$ cat src/rtl/dbg_store_sniffer_if.sv
// dbg_store_sniffer_if
// Groups the two buses of the store sniffer:
//   - CPU store tap: memWrite, dataAddr, writeData. These are observed only
//     and never driven back toward the CPU.
//   - Drain port: out_valid, out_ready, out_addr, out_data.
// Drain handshake: the sniffer presents the head entry on out_addr/out_data
// whenever out_valid=1 and holds it stable until a posedge where out_valid
// and out_ready are both 1. That edge pops the entry. out_ready is ignored
// while out_valid=0.
// Modports:
//   master - CPU/host side: drives the store tap and out_ready.
//   slave  - sniffer side: observes the store tap and drives the drain outputs.
interface dbg_store_sniffer_if #(
    parameter int N = 32
);
    logic         memWrite;
    logic [N-1:0] dataAddr;
    logic [N-1:0] writeData;
    logic         out_valid;
    logic         out_ready;
    logic [N-1:0] out_addr;
    logic [N-1:0] out_data;

    modport master (
        output memWrite, dataAddr, writeData, out_ready,
        input  out_valid, out_addr, out_data
    );

    modport slave (
        input  memWrite, dataAddr, writeData, out_ready,
        output out_valid, out_addr, out_data
    );
endinterface

$ cat src/rtl/dbg_store_sniffer.sv
// dbg_store_sniffer
// Passive tap on the CPU data-memory store path. Stores to word-aligned
// addresses inside [ADDR_LO, ADDR_HI] are captured into a first-word-fall-
// through FIFO, which is drained over the bus drain port. A sticky done flag
// is raised when DONE_VALUE is stored to DONE_ADDR.
// Ports:
//   clk      - single clock, all state updates on posedge
//   reset    - asynchronous active-low reset
//   clear    - synchronous clear of FIFO, flags and counters
//   bus      - store tap and drain port (slave modport)
//   count    - FIFO occupancy, 0..DEPTH
//   overflow - sticky: a qualifying store was dropped because the FIFO was full
//   dropped  - saturating count of dropped stores
//   done     - sticky completion flag
module dbg_store_sniffer #(
    parameter int           N          = 32,
    parameter logic [N-1:0] ADDR_LO    = 'h0000_0040,
    parameter logic [N-1:0] ADDR_HI    = 'h0000_007C,
    parameter logic [N-1:0] DONE_ADDR  = 'h0000_0054,
    parameter logic [N-1:0] DONE_VALUE = 'h0000_0096,
    parameter int           DEPTH      = 8
) (
    input  logic                   clk,
    input  logic                   reset,
    input  logic                   clear,
    dbg_store_sniffer_if.slave     bus,
    output logic [$clog2(DEPTH):0] count,
    output logic                   overflow,
    output logic [7:0]             dropped,
    output logic                   done
);
    localparam int AW = $clog2(DEPTH);
    localparam int CW = AW + 1;

    logic [N-1:0]  memAddr [DEPTH];
    logic [N-1:0]  memData [DEPTH];
    logic [AW-1:0] headPtr;
    logic [AW-1:0] tailPtr;

    logic qualify;
    logic full;
    logic doPop;
    logic doPush;
    logic doDrop;
    logic doneHit;

    assign qualify = bus.memWrite
                   && (bus.dataAddr >= ADDR_LO)
                   && (bus.dataAddr <= ADDR_HI)
                   && (bus.dataAddr[1:0] == 2'b00);
    assign full    = (count == CW'(DEPTH));
    assign doPop   = bus.out_valid && bus.out_ready;
    // A pop in the same edge frees a slot, so a full FIFO still accepts.
    assign doPush  = qualify && (!full || doPop);
    assign doDrop  = qualify && full && !doPop;
    assign doneHit = bus.memWrite && (bus.dataAddr == DONE_ADDR)
                   && (bus.writeData == DONE_VALUE);

    // Head outputs are forced to zero when empty so that reset and clear
    // present zeros regardless of the stale storage contents.
    assign bus.out_valid = (count != '0);
    assign bus.out_addr  = bus.out_valid ? memAddr[headPtr] : '0;
    assign bus.out_data  = bus.out_valid ? memData[headPtr] : '0;

    // Storage holds no reset; only the pointers define what is valid.
    always_ff @(posedge clk) begin
        if (reset && !clear && doPush) begin
            memAddr[tailPtr] <= bus.dataAddr;
            memData[tailPtr] <= bus.writeData;
        end
    end

    always_ff @(posedge clk or negedge reset) begin
        if (!reset) begin
            headPtr  <= '0;
            tailPtr  <= '0;
            count    <= '0;
            overflow <= 1'b0;
            dropped  <= '0;
            done     <= 1'b0;
        end else if (clear) begin
            // Clear beats any same-cycle push, pop, drop or completion match.
            headPtr  <= '0;
            tailPtr  <= '0;
            count    <= '0;
            overflow <= 1'b0;
            dropped  <= '0;
            done     <= 1'b0;
        end else begin
            if (doPush) tailPtr <= tailPtr + AW'(1);
            if (doPop)  headPtr <= headPtr + AW'(1);
            case ({doPush, doPop})
                2'b10:   count <= count + CW'(1);
                2'b01:   count <= count - CW'(1);
                default: count <= count;
            endcase
            if (doDrop) begin
                overflow <= 1'b1;
                if (dropped != 8'hFF) dropped <= dropped + 8'd1;
            end
            if (doneHit) done <= 1'b1;
        end
    end
endmodule

$ cat src/flat_wrapper.sv
// flat-port wrapper written by rule: the top's interface ports become plain ports
module dbg_store_sniffer_flat 
#(
    parameter int           N          = 32,
    parameter logic [N-1:0] ADDR_LO    = 'h0000_0040,
    parameter logic [N-1:0] ADDR_HI    = 'h0000_007C,
    parameter logic [N-1:0] DONE_ADDR  = 'h0000_0054,
    parameter logic [N-1:0] DONE_VALUE = 'h0000_0096,
    parameter int           DEPTH      = 8
)
  (clk, reset, clear, count, overflow, dropped, done, bus_memWrite, bus_dataAddr, bus_writeData, bus_out_ready, bus_out_valid, bus_out_addr, bus_out_data);
  dbg_store_sniffer_if #(.N(N)) bus_i ();
  input  logic clk;
  input  logic reset;
  input  logic clear;
  output logic [$clog2(DEPTH):0] count;
  output logic overflow;
  output logic [7:0] dropped;
  output logic done;
  input wire logic [$bits(bus_i.memWrite)-1:0] bus_memWrite;
  input wire logic [$bits(bus_i.dataAddr)-1:0] bus_dataAddr;
  input wire logic [$bits(bus_i.writeData)-1:0] bus_writeData;
  input wire logic [$bits(bus_i.out_ready)-1:0] bus_out_ready;
  output wire logic [$bits(bus_i.out_valid)-1:0] bus_out_valid;
  output wire logic [$bits(bus_i.out_addr)-1:0] bus_out_addr;
  output wire logic [$bits(bus_i.out_data)-1:0] bus_out_data;
  assign bus_i.memWrite = bus_memWrite;
  assign bus_i.dataAddr = bus_dataAddr;
  assign bus_i.writeData = bus_writeData;
  assign bus_i.out_ready = bus_out_ready;
  assign bus_out_valid = bus_i.out_valid;
  assign bus_out_addr = bus_i.out_addr;
  assign bus_out_data = bus_i.out_data;
  dbg_store_sniffer #(.N(N), .ADDR_LO(ADDR_LO), .ADDR_HI(ADDR_HI), .DONE_ADDR(DONE_ADDR), .DONE_VALUE(DONE_VALUE), .DEPTH(DEPTH)) u_core (.clk(clk), .reset(reset), .clear(clear), .bus(bus_i), .count(count), .overflow(overflow), .dropped(dropped), .done(done));
endmodule
$ cat config.mk
export PLATFORM = asap7
export DESIGN_NAME = dbg_store_sniffer_flat
export DESIGN_NICKNAME = d
export VERILOG_FILES = /design/src/rtl/dbg_store_sniffer_if.sv /design/src/rtl/dbg_store_sniffer.sv /design/src/flat_wrapper.sv
export SDC_FILE = /design/constraint.sdc
export NUM_CORES = 1
export LEC_CHECK = 0
export ABC_AREA = 1
export BUFFER_PORTS_ARGS = -buffer_cell BUFx2_ASAP7_75t_R
export CORE_ASPECT_RATIO = 1.1
export CORE_UTILIZATION = 55
export CORNER = TC
export DETAILED_ROUTE_END_ITERATION = 10
export HOLD_SLACK_MARGIN = 3.0
export PLACE_DENSITY = 0.87
export SYNTH_ARGS = -nofsm -noshare
export SYNTH_HDL_FRONTEND = slang
export SYNTH_SLANG_ARGS = --single-unit
export TNS_END_PERCENT = 20
$ cat constraint.sdc
# times in ps, capacitances in fF
create_clock -name clk -period 420 [get_ports clk]
set_clock_uncertainty 5 [all_clocks]
set_input_delay 84 -clock clk [delete_from_list [all_inputs] [get_ports clk]]
set_output_delay 84 -clock clk [all_outputs]
set_load 1 [all_outputs]
==> flow_summary_export.csv, run 1 <==
group,metric,value,unit
status,outcome,"finished, violations left",
status,violations,"negative setup slack",
synth,yosysTopAreaCell,"DFFHQNx1",
final_layout,diodes,0,
final_layout,layout.nets,2899,
timing,setup_viol,64,
grt,grt_start_max_net_pins,80,
final_layout,final_cell_mix,"OAI21x1, DFFHQNx1, INVx1",
clock_tree,clk_latency,100,ps
worst_setup_path,path_buf_inv,3,
drt,ant_nets,0,
synth,syn_avg_cell_area,0.1314,sq um
placed_design,gp_congestion,0.5718,
run,cap_violations,0,
clock_tree,cts-buffers-inserted,28,
drt,drc,0,
timing,fin_setup_tns,-3157,ps
worst_setup_path,crit_path_cell_trace,"BUFx6f, BUFx12f, NOR2x1, AO21x1, AO221x1, OA211x2, BUFx2",
drt,routedWlPerCell,2.563,um
die,die_w,26.38,um
synth,synth_area,359.6,sq um
clock_tree,clockRootBuffer,"BUFx8",
worst_setup_path,slowest_delay,60,ps
drt,m2_length,2412,um
worst_setup_path,cp-end-kind,"output pin",
drt,viasPerCell,8.048,
grt,track_usage,11.93,%
worst_setup_path,crit_slowest_cell,"DFFASRHQNx1",
worst_setup_path,path_max_fanout,54,
timing,fmax,2.063,GHz
timing,hold_violations,0,
final_layout,final_layout_size_suffix_gt1_share,22.13,%
timing,fin_crit,484.7,ps
drt,num_vias,24540,
drt,routed-wl-m4,1032,um
drt,dr.pass1.iters,4,
die,coreArea,649.5,sq um
die,fp.dieH,28.82,um
synth,synth_seq_cells,532,
final_layout,syn2layout_area_growth,8.405,%
grt,grt_first_pass_wirelength,11870,um
synth,yosysSeqAreaShare,43.63,%
worst_setup_path,crit_required,331,ps
placed_design,placed_cells_incl_taps,2964,
drt,m3_length,4151,um
drt,drt_wl_total,7815,um
synth,synth.area.top_cells,"DFFHQNx1, OAI21x1, INVx1",
timing,period_share,115.4,%
die,dieArea,760.2,sq um
die,rows,99,
timing,rsz0062_at_grt,"true",
placed_design,hpwl,4788,um
timing,slew_violations,0,
worst_hold_path,min_path_type,"input port to flip-flop",
synth,yosys.area.top_type_share,41.52,%
grt,grt_pass1_vias,23010,
pwr,leakage,403.1,nW
die,ios,148,
final_layout,layout_commonest_cell,"OAI21x1",
pwr,power.density,7020,nW/um^2
die,start_util,55.36,%
clock_tree,max-clock-path-buffers,3,
synth,synth_cell_types,36,
placed_design,portBuffers,147,
worst_setup_path,crit_family,"compound AO/OA/AOI/OAI gates",
clock_tree,clock-sinks,532,
synth,synth_warnings,1,
pwr,ir_drop,3.996,mV
timing,max_slew_margin,48.07,%
final_layout,stdcell_count,3049,
worst_setup_path,startpoint_type,"flip-flop",
grt,grt-ovfl-total,0,
clock_tree,clk_pin_slew,20,ps
worst_setup_path,crit_type,"flip-flop to output pin",
worst_setup_path,arrival,396,ps
drt,dr.first_iter.drc_count,595,
timing,setup_ws,-64.74,ps
timing,worstMarginPinSlew,166.2,ps
clock_tree,cts_tree,"built",
synth,syn_inst,2737,
clock_tree,cts-htree-levels,1,
cells in the mapped netlist:
master,n
AND4x1,2
OAI21x1,532
AOI211x1,1
AND5x1,1
NOR3x1,38
AND3x4,1
NAND3x2,2
NAND2x2,9
NAND2x1,39
OR3x1,6
BUFx2,182
AND2x2,117
XOR2x2,1
OR4x1,4
NAND3x1,6
INVx4,1
FAx1,1
DFFASRHQNx1,20
BUFx3,19
DFFHQNx1,512
BUFx12f,1
AO21x1,142
BUFx6f,3
OA21x2,114
INVx1,477
TIEHIx1,1
XNOR2x2,1
NOR2x2,1
OR2x2,1
AOI21x1,62
NOR2x1,232
AO221x1,126
OA211x2,65
AOI221x1,1
INVx2,3
AND3x1,13
routing by layer:
layer | vias to the layer above | global-route usage [%] | share of wire (%)
M1 | 9149 | - | -
M2 | 13460 | 25.63 | 31
M3 | 1752 | 27.27 | 53
M4 | 179 | 2.456 | 13
M5 | 0 | 2.074 | 2.8
M6 | 0 | 0 | 0
M7 | - | 0 | 0
path summary, 6_finish.rpt:
| check | depth (start not counted) | endpoint | startpoint | slack, ps |
|---|---|---|---|---|
| worst max-delay path | 7 | bus_out_data[18] | u_core.headPtr[0] | -65 |
| worst min-delay path | 3 | u_core.memData[7][4] | bus_writeData[4] | 6 |
| worst max register to register | 12 | u_core.count[2] | u_core.count[0] | 11 |
| worst min register to register | 1 | u_core.memAddr[4][11] | u_core.memAddr[4][11] | 45 |
| max in group asynchronous | 3 | u_core.dropped[6] | reset | 368 |
| min in group asynchronous | 3 | u_core.tailPtr[2] | reset | 15 |
through the flow:
step                      setup slack [ps]  area (sq um)  hold slack [ps]  util (%)  power (W)
after global routing                -72.40         389.8            3.055     60.02   0.002778
after floorplan                      62.63         360.4            43.22         -   0.001557
after global placement               25.07         370.7            44.30     57.07   0.001579
final                               -64.74         389.8            5.807     60.02   0.002737
after detailed placement             20.71         370.7            45.09     57.07   0.001580
after CTS                           -54.55         388.0            3.041     59.74   0.002742
state kept, by name, indices dropped and copies added (netlist names):
register / count
u_core.memAddr: 256
u_core.memData: 256
u_core.dropped: 8
u_core.count: 4
u_core.headPtr: 3
u_core.tailPtr: 3
u_core.done: 1
u_core.overflow: 1
worst min-delay path: cells and delay by family:
family        cells  cell delay [ps]
buf+inv           1               17
simple gates      2               25
cell type report:
cell class | instances | area [sq um]
fillers | 2869 | 259.7
multi-input cells | 1519 | 166.4
flip-flops and latches | 532 | 156.9
repair buffers | 247 | 24.29
inverters | 481 | 21.39
clock buffers | 45 | 13.02
well taps | 198 | 5.774
clock inverters | 7 | 1.181
tie cells | 20 | 0.8748
cell families (layout without fill, tap and decap cells):
family                   after synthesis  count (layout)  synth area share, %
AND/OR/NAND/NOR                      472             473                12.71
flip-flops                           532             532                43.63
adder cells (fa/ha/maj)                1               1              0.05676
AO/OA/AOI/OAI                       1043            1043                33.28
XOR/XNOR                               2               2              0.08920
other                                  1              20              0.01216
buffers and inverters                686             780                10.22
where the power goes:
group          internal (W)  leakage [nW]    switching [W]
clock              0.000670          21.4         0.000539
combinational     0.0000158           268        0.0000434
sequential          0.00147           114  0.0000000000497
timing repair:
action / 4_1_cts / 5_1_grt
resized for setup: 22 / 27
hold buffers: 19 / 0
setup endpoints to repair: 65 / 65
gates cloned: 3 / 7
pin swaps: 2 / 21
setup buffers: 3 / 1
endpoints found under the hold margin: 38 / 0
Note: power is estimated with default switching activity, not from simulation.
==> run 2: changes to the inputs <==
--- a/config.mk
+++ b/config.mk
@@ -6,7 +6,7 @@
 export NUM_CORES = 1
 export LEC_CHECK = 0
 export ABC_AREA = 1
-export BUFFER_PORTS_ARGS = -buffer_cell BUFx2_ASAP7_75t_R
+export BUFFER_PORTS_ARGS = -buffer_cell BUFx3_ASAP7_75t_R
 export CORE_ASPECT_RATIO = 1.1
 export CORE_UTILIZATION = 55
 export CORNER = TC
==> run 2 against run 1 <==
The run still ends with negative setup slack unresolved. Routed wire length increased by 4.6%. Hold slack improved by 0.60 ps. Critical path depth unchanged. Sequential cell count unchanged. Utilization increased by 0.89 points. Power decreased by 5.3%. Largest cell class unchanged.
==> flow_summary_export.csv, run 2 (synthesis gave the netlist of run 1 again) <==
group,metric,value,unit
timing,setup_viol,64,
timing,worstMarginPinSlew,172.4,ps
final_layout,regArea,156.9,sq um
drt,drt_wl_total,8171,um
grt,grt-ovfl-total,0,
worst_setup_path,crit_required,331,ps
clock_tree,max-clock-path-buffers,3,
die,die_w,26.38,um
final_layout,syn2layout_area_growth,10.01,%
final_layout,layout_commonest_cell,"OAI21x1",
clock_tree,cts-htree-levels,1,
final_layout,multi_input_area,167.1,sq um
die,fp.dieH,28.82,um
grt,grt_pass1_vias,23190,
placed_design,gp_congestion,0.5667,
drt,viasPerCell,8.150,
final_layout,layout.nets,2934,
clock_tree,cts_tree,"built",
timing,slew_violations,0,
clock_tree,clk_pin_slew,20,ps
grt,grt_start_max_net_pins,80,
worst_setup_path,crit_type,"flip-flop to output pin",
worst_setup_path,r2r_start,"u_core.count[0]",
drt,ant_nets,0,
worst_setup_path,arrival,399,ps
worst_setup_path,reg2reg_depth,12,
timing,hold_violations,0,
drt,dr.pass1.iters,6,
final_layout,final_core_util,60.90,%
drt,routedWlPerCell,2.651,um
placed_design,portBuffers,147,
worst_setup_path,crit_path_end,"bus_out_addr[13]",
die,ios,148,
final_layout,fillCellCount,2861,
die,rows,99,
worst_setup_path,startpoint_type,"flip-flop",
drt,dr.first_iter.drc_count,603,
worst_setup_path,reg2reg_to,"u_core.count[2]",
clock_tree,clk_latency,101,ps
clock_tree,cts-buffers-inserted,28,
grt,track_usage,12.64,%
final_layout,reg.largest.list,"u_core.memAddr (256), u_core.memData (256), u_core.dropped (8)",
die,start_util,55.36,%
die,dieArea,760.2,sq um
worst_setup_path,critPathLaunch,"u_core.headPtr[0]",
pwr,leakage,421.3,nW
worst_setup_path,cp-end-kind,"output pin",
timing,setup_ws,-68.13,ps
clock_tree,clockRootBuffer,"BUFx8",
pwr,ir_drop,3.886,mV
pwr,power.density,6553,nW/um^2
status,outcome,"finished, violations left",
drt,drc,0,
timing,fmax,2.049,GHz
grt,grt_first_pass_wirelength,12440,um
run,cap_violations,0,
timing,max_slew_margin,46.11,%
drt,num_vias,25120,
timing,rsz0062_at_grt,"true",
clock_tree,clock-sinks,532,
placed_design,hpwl,4888,um
final_layout,final_cell_mix,"OAI21x1, DFFHQNx1, INVx1",
final_layout,final_layout_size_suffix_gt1_share,23.51,%
final_layout,diodes,0,
status,violations,"negative setup slack",
worst_setup_path,rrSetupSlack,33,ps
timing,fin_crit,488.1,ps
timing,fin_setup_tns,-3294,ps
worst_hold_path,min_path_type,"input port to flip-flop",
die,coreArea,649.5,sq um
worst_setup_path,path_max_fanout,75,
timing,period_share,116.2,%
## run 2: worst max-delay path: stages, from the launching register on
cell and delay, ps:
DFFASRHQNx1 66, BUFx3 28, BUFx16f 28, NOR2x1 25, AO21x1 26, AO221x1 31, OA211x2 37, BUFx3 19
## run 2: area by class of cell
type / instances / area share [%]
multi-input combinational: 1518 / 42.24
sequential: 532 / 39.66
timing repair buffer: 283 / 8.057
inverter: 481 / 5.399
clock buffer: 43 / 2.698
tap: 198 / 1.459
clock inverter: 7 / 0.2727
tie: 20 / 0.2211
## run 2: timing repair
item	4_1_cts	5_1_grt
resized for setup	77	16
pin swaps	31	16
gates cloned	13	2
hold buffers	25	2
endpoints found under the hold margin	46	2
setup buffers	22	3
setup endpoints to repair	65	65
## run 2: how the worst min path moves through the flow
stage	start	end	depth (start not counted)
6_report	bus_writeData[27]	u_core.memData[7][27]	3
5_1_grt	bus_writeData[26]	u_core.memData[7][26]	3
4_1_cts	bus_writeData[10]	u_core.memData[7][10]	3
3_5_place_dp	u_core.memAddr[4][21]	u_core.memAddr[4][21]	1
3_3_place_gp	u_core.memAddr[4][13]	u_core.memAddr[4][13]	1
2_1_floorplan	u_core.memAddr[4][0]	u_core.memAddr[4][0]	1
## run 2: power by group
group	leakage [nW]	internal, W	switching, W
Sequential	114	0.00147	0.0000000000616
Combinational	291	0.0000204	0.0000440
Clock	17.1	0.000533	0.000524
## run 2: layer usage
metal	vias to the layer above	share of wire (%)	wire, um	GRT usage (%)
M1	9216	-	-	-
M2	13780	32	2581	28.08
M3	1886	53	4318	28.69
M4	228	13	1053	2.118
M5	6	2.5	206	1.874
M6	2	0.049	4	0
M7	-	0.073	6	0.08809
## run 2: through the flow
step	instances	setup slack, ps	total power [W]	cell area [sq um]	hold slack, ps
final	3082	-68.13	0.002592	395.6	6.402
after global routing	3082	-68.09	0.002629	395.6	3.217
after CTS	3076	-50.21	0.002593	394.3	3.214
after detailed placement	2966	23.22	0.001584	373.2	45.07
after global placement	2966	32.51	0.001583	373.2	44.63
after floorplan	2756	62.63	0.001557	360.4	43.22
==> run 3: changes to the inputs <==
--- a/config.mk
+++ b/config.mk
@@ -10,8 +10,10 @@
 export CORE_ASPECT_RATIO = 1.1
 export CORE_UTILIZATION = 55
 export CORNER = TC
+export CTS_BUF_LIST = BUFx4_ASAP7_75t_R
 export DETAILED_ROUTE_END_ITERATION = 10
 export HOLD_SLACK_MARGIN = 3.0
+export MAX_ROUTING_LAYER = M5
 export PLACE_DENSITY = 0.87
 export SYNTH_ARGS = -nofsm -noshare
 export SYNTH_HDL_FRONTEND = slang
==> run 3 against run 2 <==
The run still ends with negative setup slack unresolved. Hold slack improved by 5.6 ps. Combinational power increased by 3.7%. Routed wire length is 1.4% higher. Critical path depth shrank 2. Die area stayed put. Utilization rose by 0.88 points. Worst setup slack got worse by 17 ps. Critical endpoint is now bus_out_addr[27].
==> flow_summary_export.csv, run 3 (synthesis gave the netlist of run 1 again) <==
group,metric,value,unit
status,outcome,"finished, violations left",
status,violations,"negative setup slack",
grt,grt_first_pass_wirelength,12440,um
pwr,leakage,424.2,nW
worst_setup_path,reg2reg_depth,8,
clock_tree,cts-buffers-inserted,92,
clock_tree,cts-htree-levels,3,
worst_hold_path,hold_path_end,"u_core.memData[7][4]",
grt,grt_pass1_vias,23930,
timing,fin_crit,505.6,ps
clock_tree,clk_pin_slew,19,ps
grt,grt-ovfl-total,0,
worst_hold_path,hp-start,"bus_writeData[4]",
drt,dr.pass1.iters,6,
drt,num_vias,25440,
worst_setup_path,startpoint_type,"flip-flop",
timing,period_share,120.4,%
worst_setup_path,path_max_fanout,79,
timing,fmax,1.978,GHz
worst_setup_path,arrival,417,ps
worst_hold_path,min_path_type,"input port to flip-flop",
die,fp.dieH,28.82,um
final_layout,final_area,401.3,sq um
drt,drc,0,
pwr,ir_drop,2.379,mV
timing,setup_viol,65,
timing,holdWs,11.96,ps
final_layout,final_cell_mix,"OAI21x1, DFFHQNx1, INVx1",
placed_design,post_dp_cell_area,373.3,sq um
final_layout,diodes,0,
drt,viasPerCell,7.946,
die,ios,148,
drt,drt_wl_total,8284,um
final_layout,final_layout_size_suffix_gt1_share,27.20,%
worst_setup_path,crit_type,"flip-flop to output pin",
final_layout,layout_commonest_cell,"OAI21x1",
worst_setup_path,crit_required,331,ps
die,coreArea,649.5,sq um
grt,grt_start_max_net_pins,80,
drt,dr.first_iter.drc_count,590,
placed_design,hpwl,4817,um
pwr,power.density,6628,nW/um^2
die,rows,99,
worst_hold_path,holdPathStages,4,
timing,rsz0062_at_grt,"true",
grt,track_usage,16.49,%
worst_setup_path,rrSetupSlack,13,ps
die,start_util,55.36,%
placed_design,portBuffers,147,
placed_design,gp_congestion,0.6092,
clock_tree,max-clock-path-buffers,3,
die,die_w,26.38,um
final_layout,layout.nets,3013,
clock_tree,clockRootBuffer,"BUFx4",
timing,setup_ws,-85.63,ps
worst_setup_path,reg2reg_to,"u_core.memAddr[7][4]",
worst_setup_path,cp-end-kind,"output pin",
final_layout,syn2layout_area_growth,11.60,%
drt,ant_nets,0,
timing,slew_violations,0,
final_layout,final_core_util,61.78,%
worst_setup_path,r2r_start,"u_core.count[2]",
timing,max_slew_margin,27.34,%
pwr,p_total,0.002660,W
clock_tree,clk_latency,108,ps
timing,worstMarginPinSlew,232.5,ps
drt,routedWlPerCell,2.587,um
timing,hold_violations,0,
run,cap_violations,0,
final_layout,reg.largest.list,"u_core.memAddr (256), u_core.memData (256), u_core.dropped (8)",
die,dieArea,760.2,sq um
clock_tree,cts_tree,"built",
clock_tree,clock-sinks,532,
-- run 3: cell types whose count changed in the layout (fill, tap and decap cells not counted), moves of 3 or more --
cell	delta
BUFx4	+137
INVx2	+17
BUFx4f	-6
BUFx2	+10
INVx3	-3
BUFx16f	-28
BUFx6f	-8
NOR2x2	+20
BUFx12f	+3
NOR2x1	-20
-- run 3: stage by stage --
| step | cells | setup TNS, ps | setup slack (ps) |
|---|---|---|---|
| 3_5_place_dp | 2965 | 0 | 18.76 |
| 6_report | 3202 | -4341 | -85.63 |
| 5_1_grt | 3202 | -5264 | -88.60 |
| 3_3_place_gp | 2965 | 0 | 23.84 |
| 2_1_floorplan | 2756 | 0 | 62.63 |
| 4_1_cts | 3186 | -3894 | -65.75 |
-- run 3: power by group --
group	switching, W	leakage [nW]	internal [W]	total, W
clock	0.000546	17.2	0.000576	0.00112
sequential	0.0000000000497	114	0.00147	0.00147
combinational	0.0000446	293	0.0000222	0.0000671
total	0.000591	424	0.00207	0.00266
-- run 3: layer usage --
layer  vias up  track usage, %  wire [um]
M1        9415               -          -
M2       13850           27.09       2574
M3        1895           28.44       4304
M4         287           2.936       1117
M5           0           2.648        287
M6           0               -          0
M7           -               -          0
-- run 3: timing repair --
| item | 4_1_cts | 5_1_grt |
|---|---|---|
| pin swaps | 25 | 28 |
| hold buffers | 41 | 0 |
| gates resized for setup | 56 | 48 |
| endpoints found under the hold margin | 63 | 0 |
| cloned | 10 | 10 |
| endpoints found under the setup margin | 65 | 65 |
| setup buffers | 15 | 6 |
-- run 3: critical path, cell delays in order (launching register included) --
cell and delay, ps:
DFFASRHQNx1 68, BUFx6f 52, OAI21x1 30, AO221x1 39, OA211x2 37, BUFx3 19
-- run 3: how the worst max path moves through the flow --
stage	from	end	slack (ps)	cells past startpoint
3_5_place_dp	u_core.headPtr[1]	bus_out_addr[12]	19	7
5_1_grt	u_core.headPtr[0]	bus_out_data[21]	-89	10
4_1_cts	u_core.headPtr[0]	bus_out_data[10]	-66	9
6_report	u_core.headPtr[2]	bus_out_addr[27]	-86	5
3_3_place_gp	u_core.headPtr[1]	bus_out_addr[9]	24	7
2_1_floorplan	u_core.count[0]	u_core.count[2]	63	12
-- run 3: final cells by class --
| class | count | area, sq um |
|---|---|---|
| Clock inverter | 21 | 1.327 |
| Tap cell | 198 | 5.774 |
| Inverter | 481 | 21.33 |
| Timing Repair Buffer | 298 | 33.20 |
| Sequential cell | 532 | 156.9 |
| Tie cell | 20 | 0.8748 |
| Fill cell | 2923 | 248.2 |
| Clock buffer | 134 | 13.68 |
| Multi-Input combinational cell | 1518 | 168.3 |
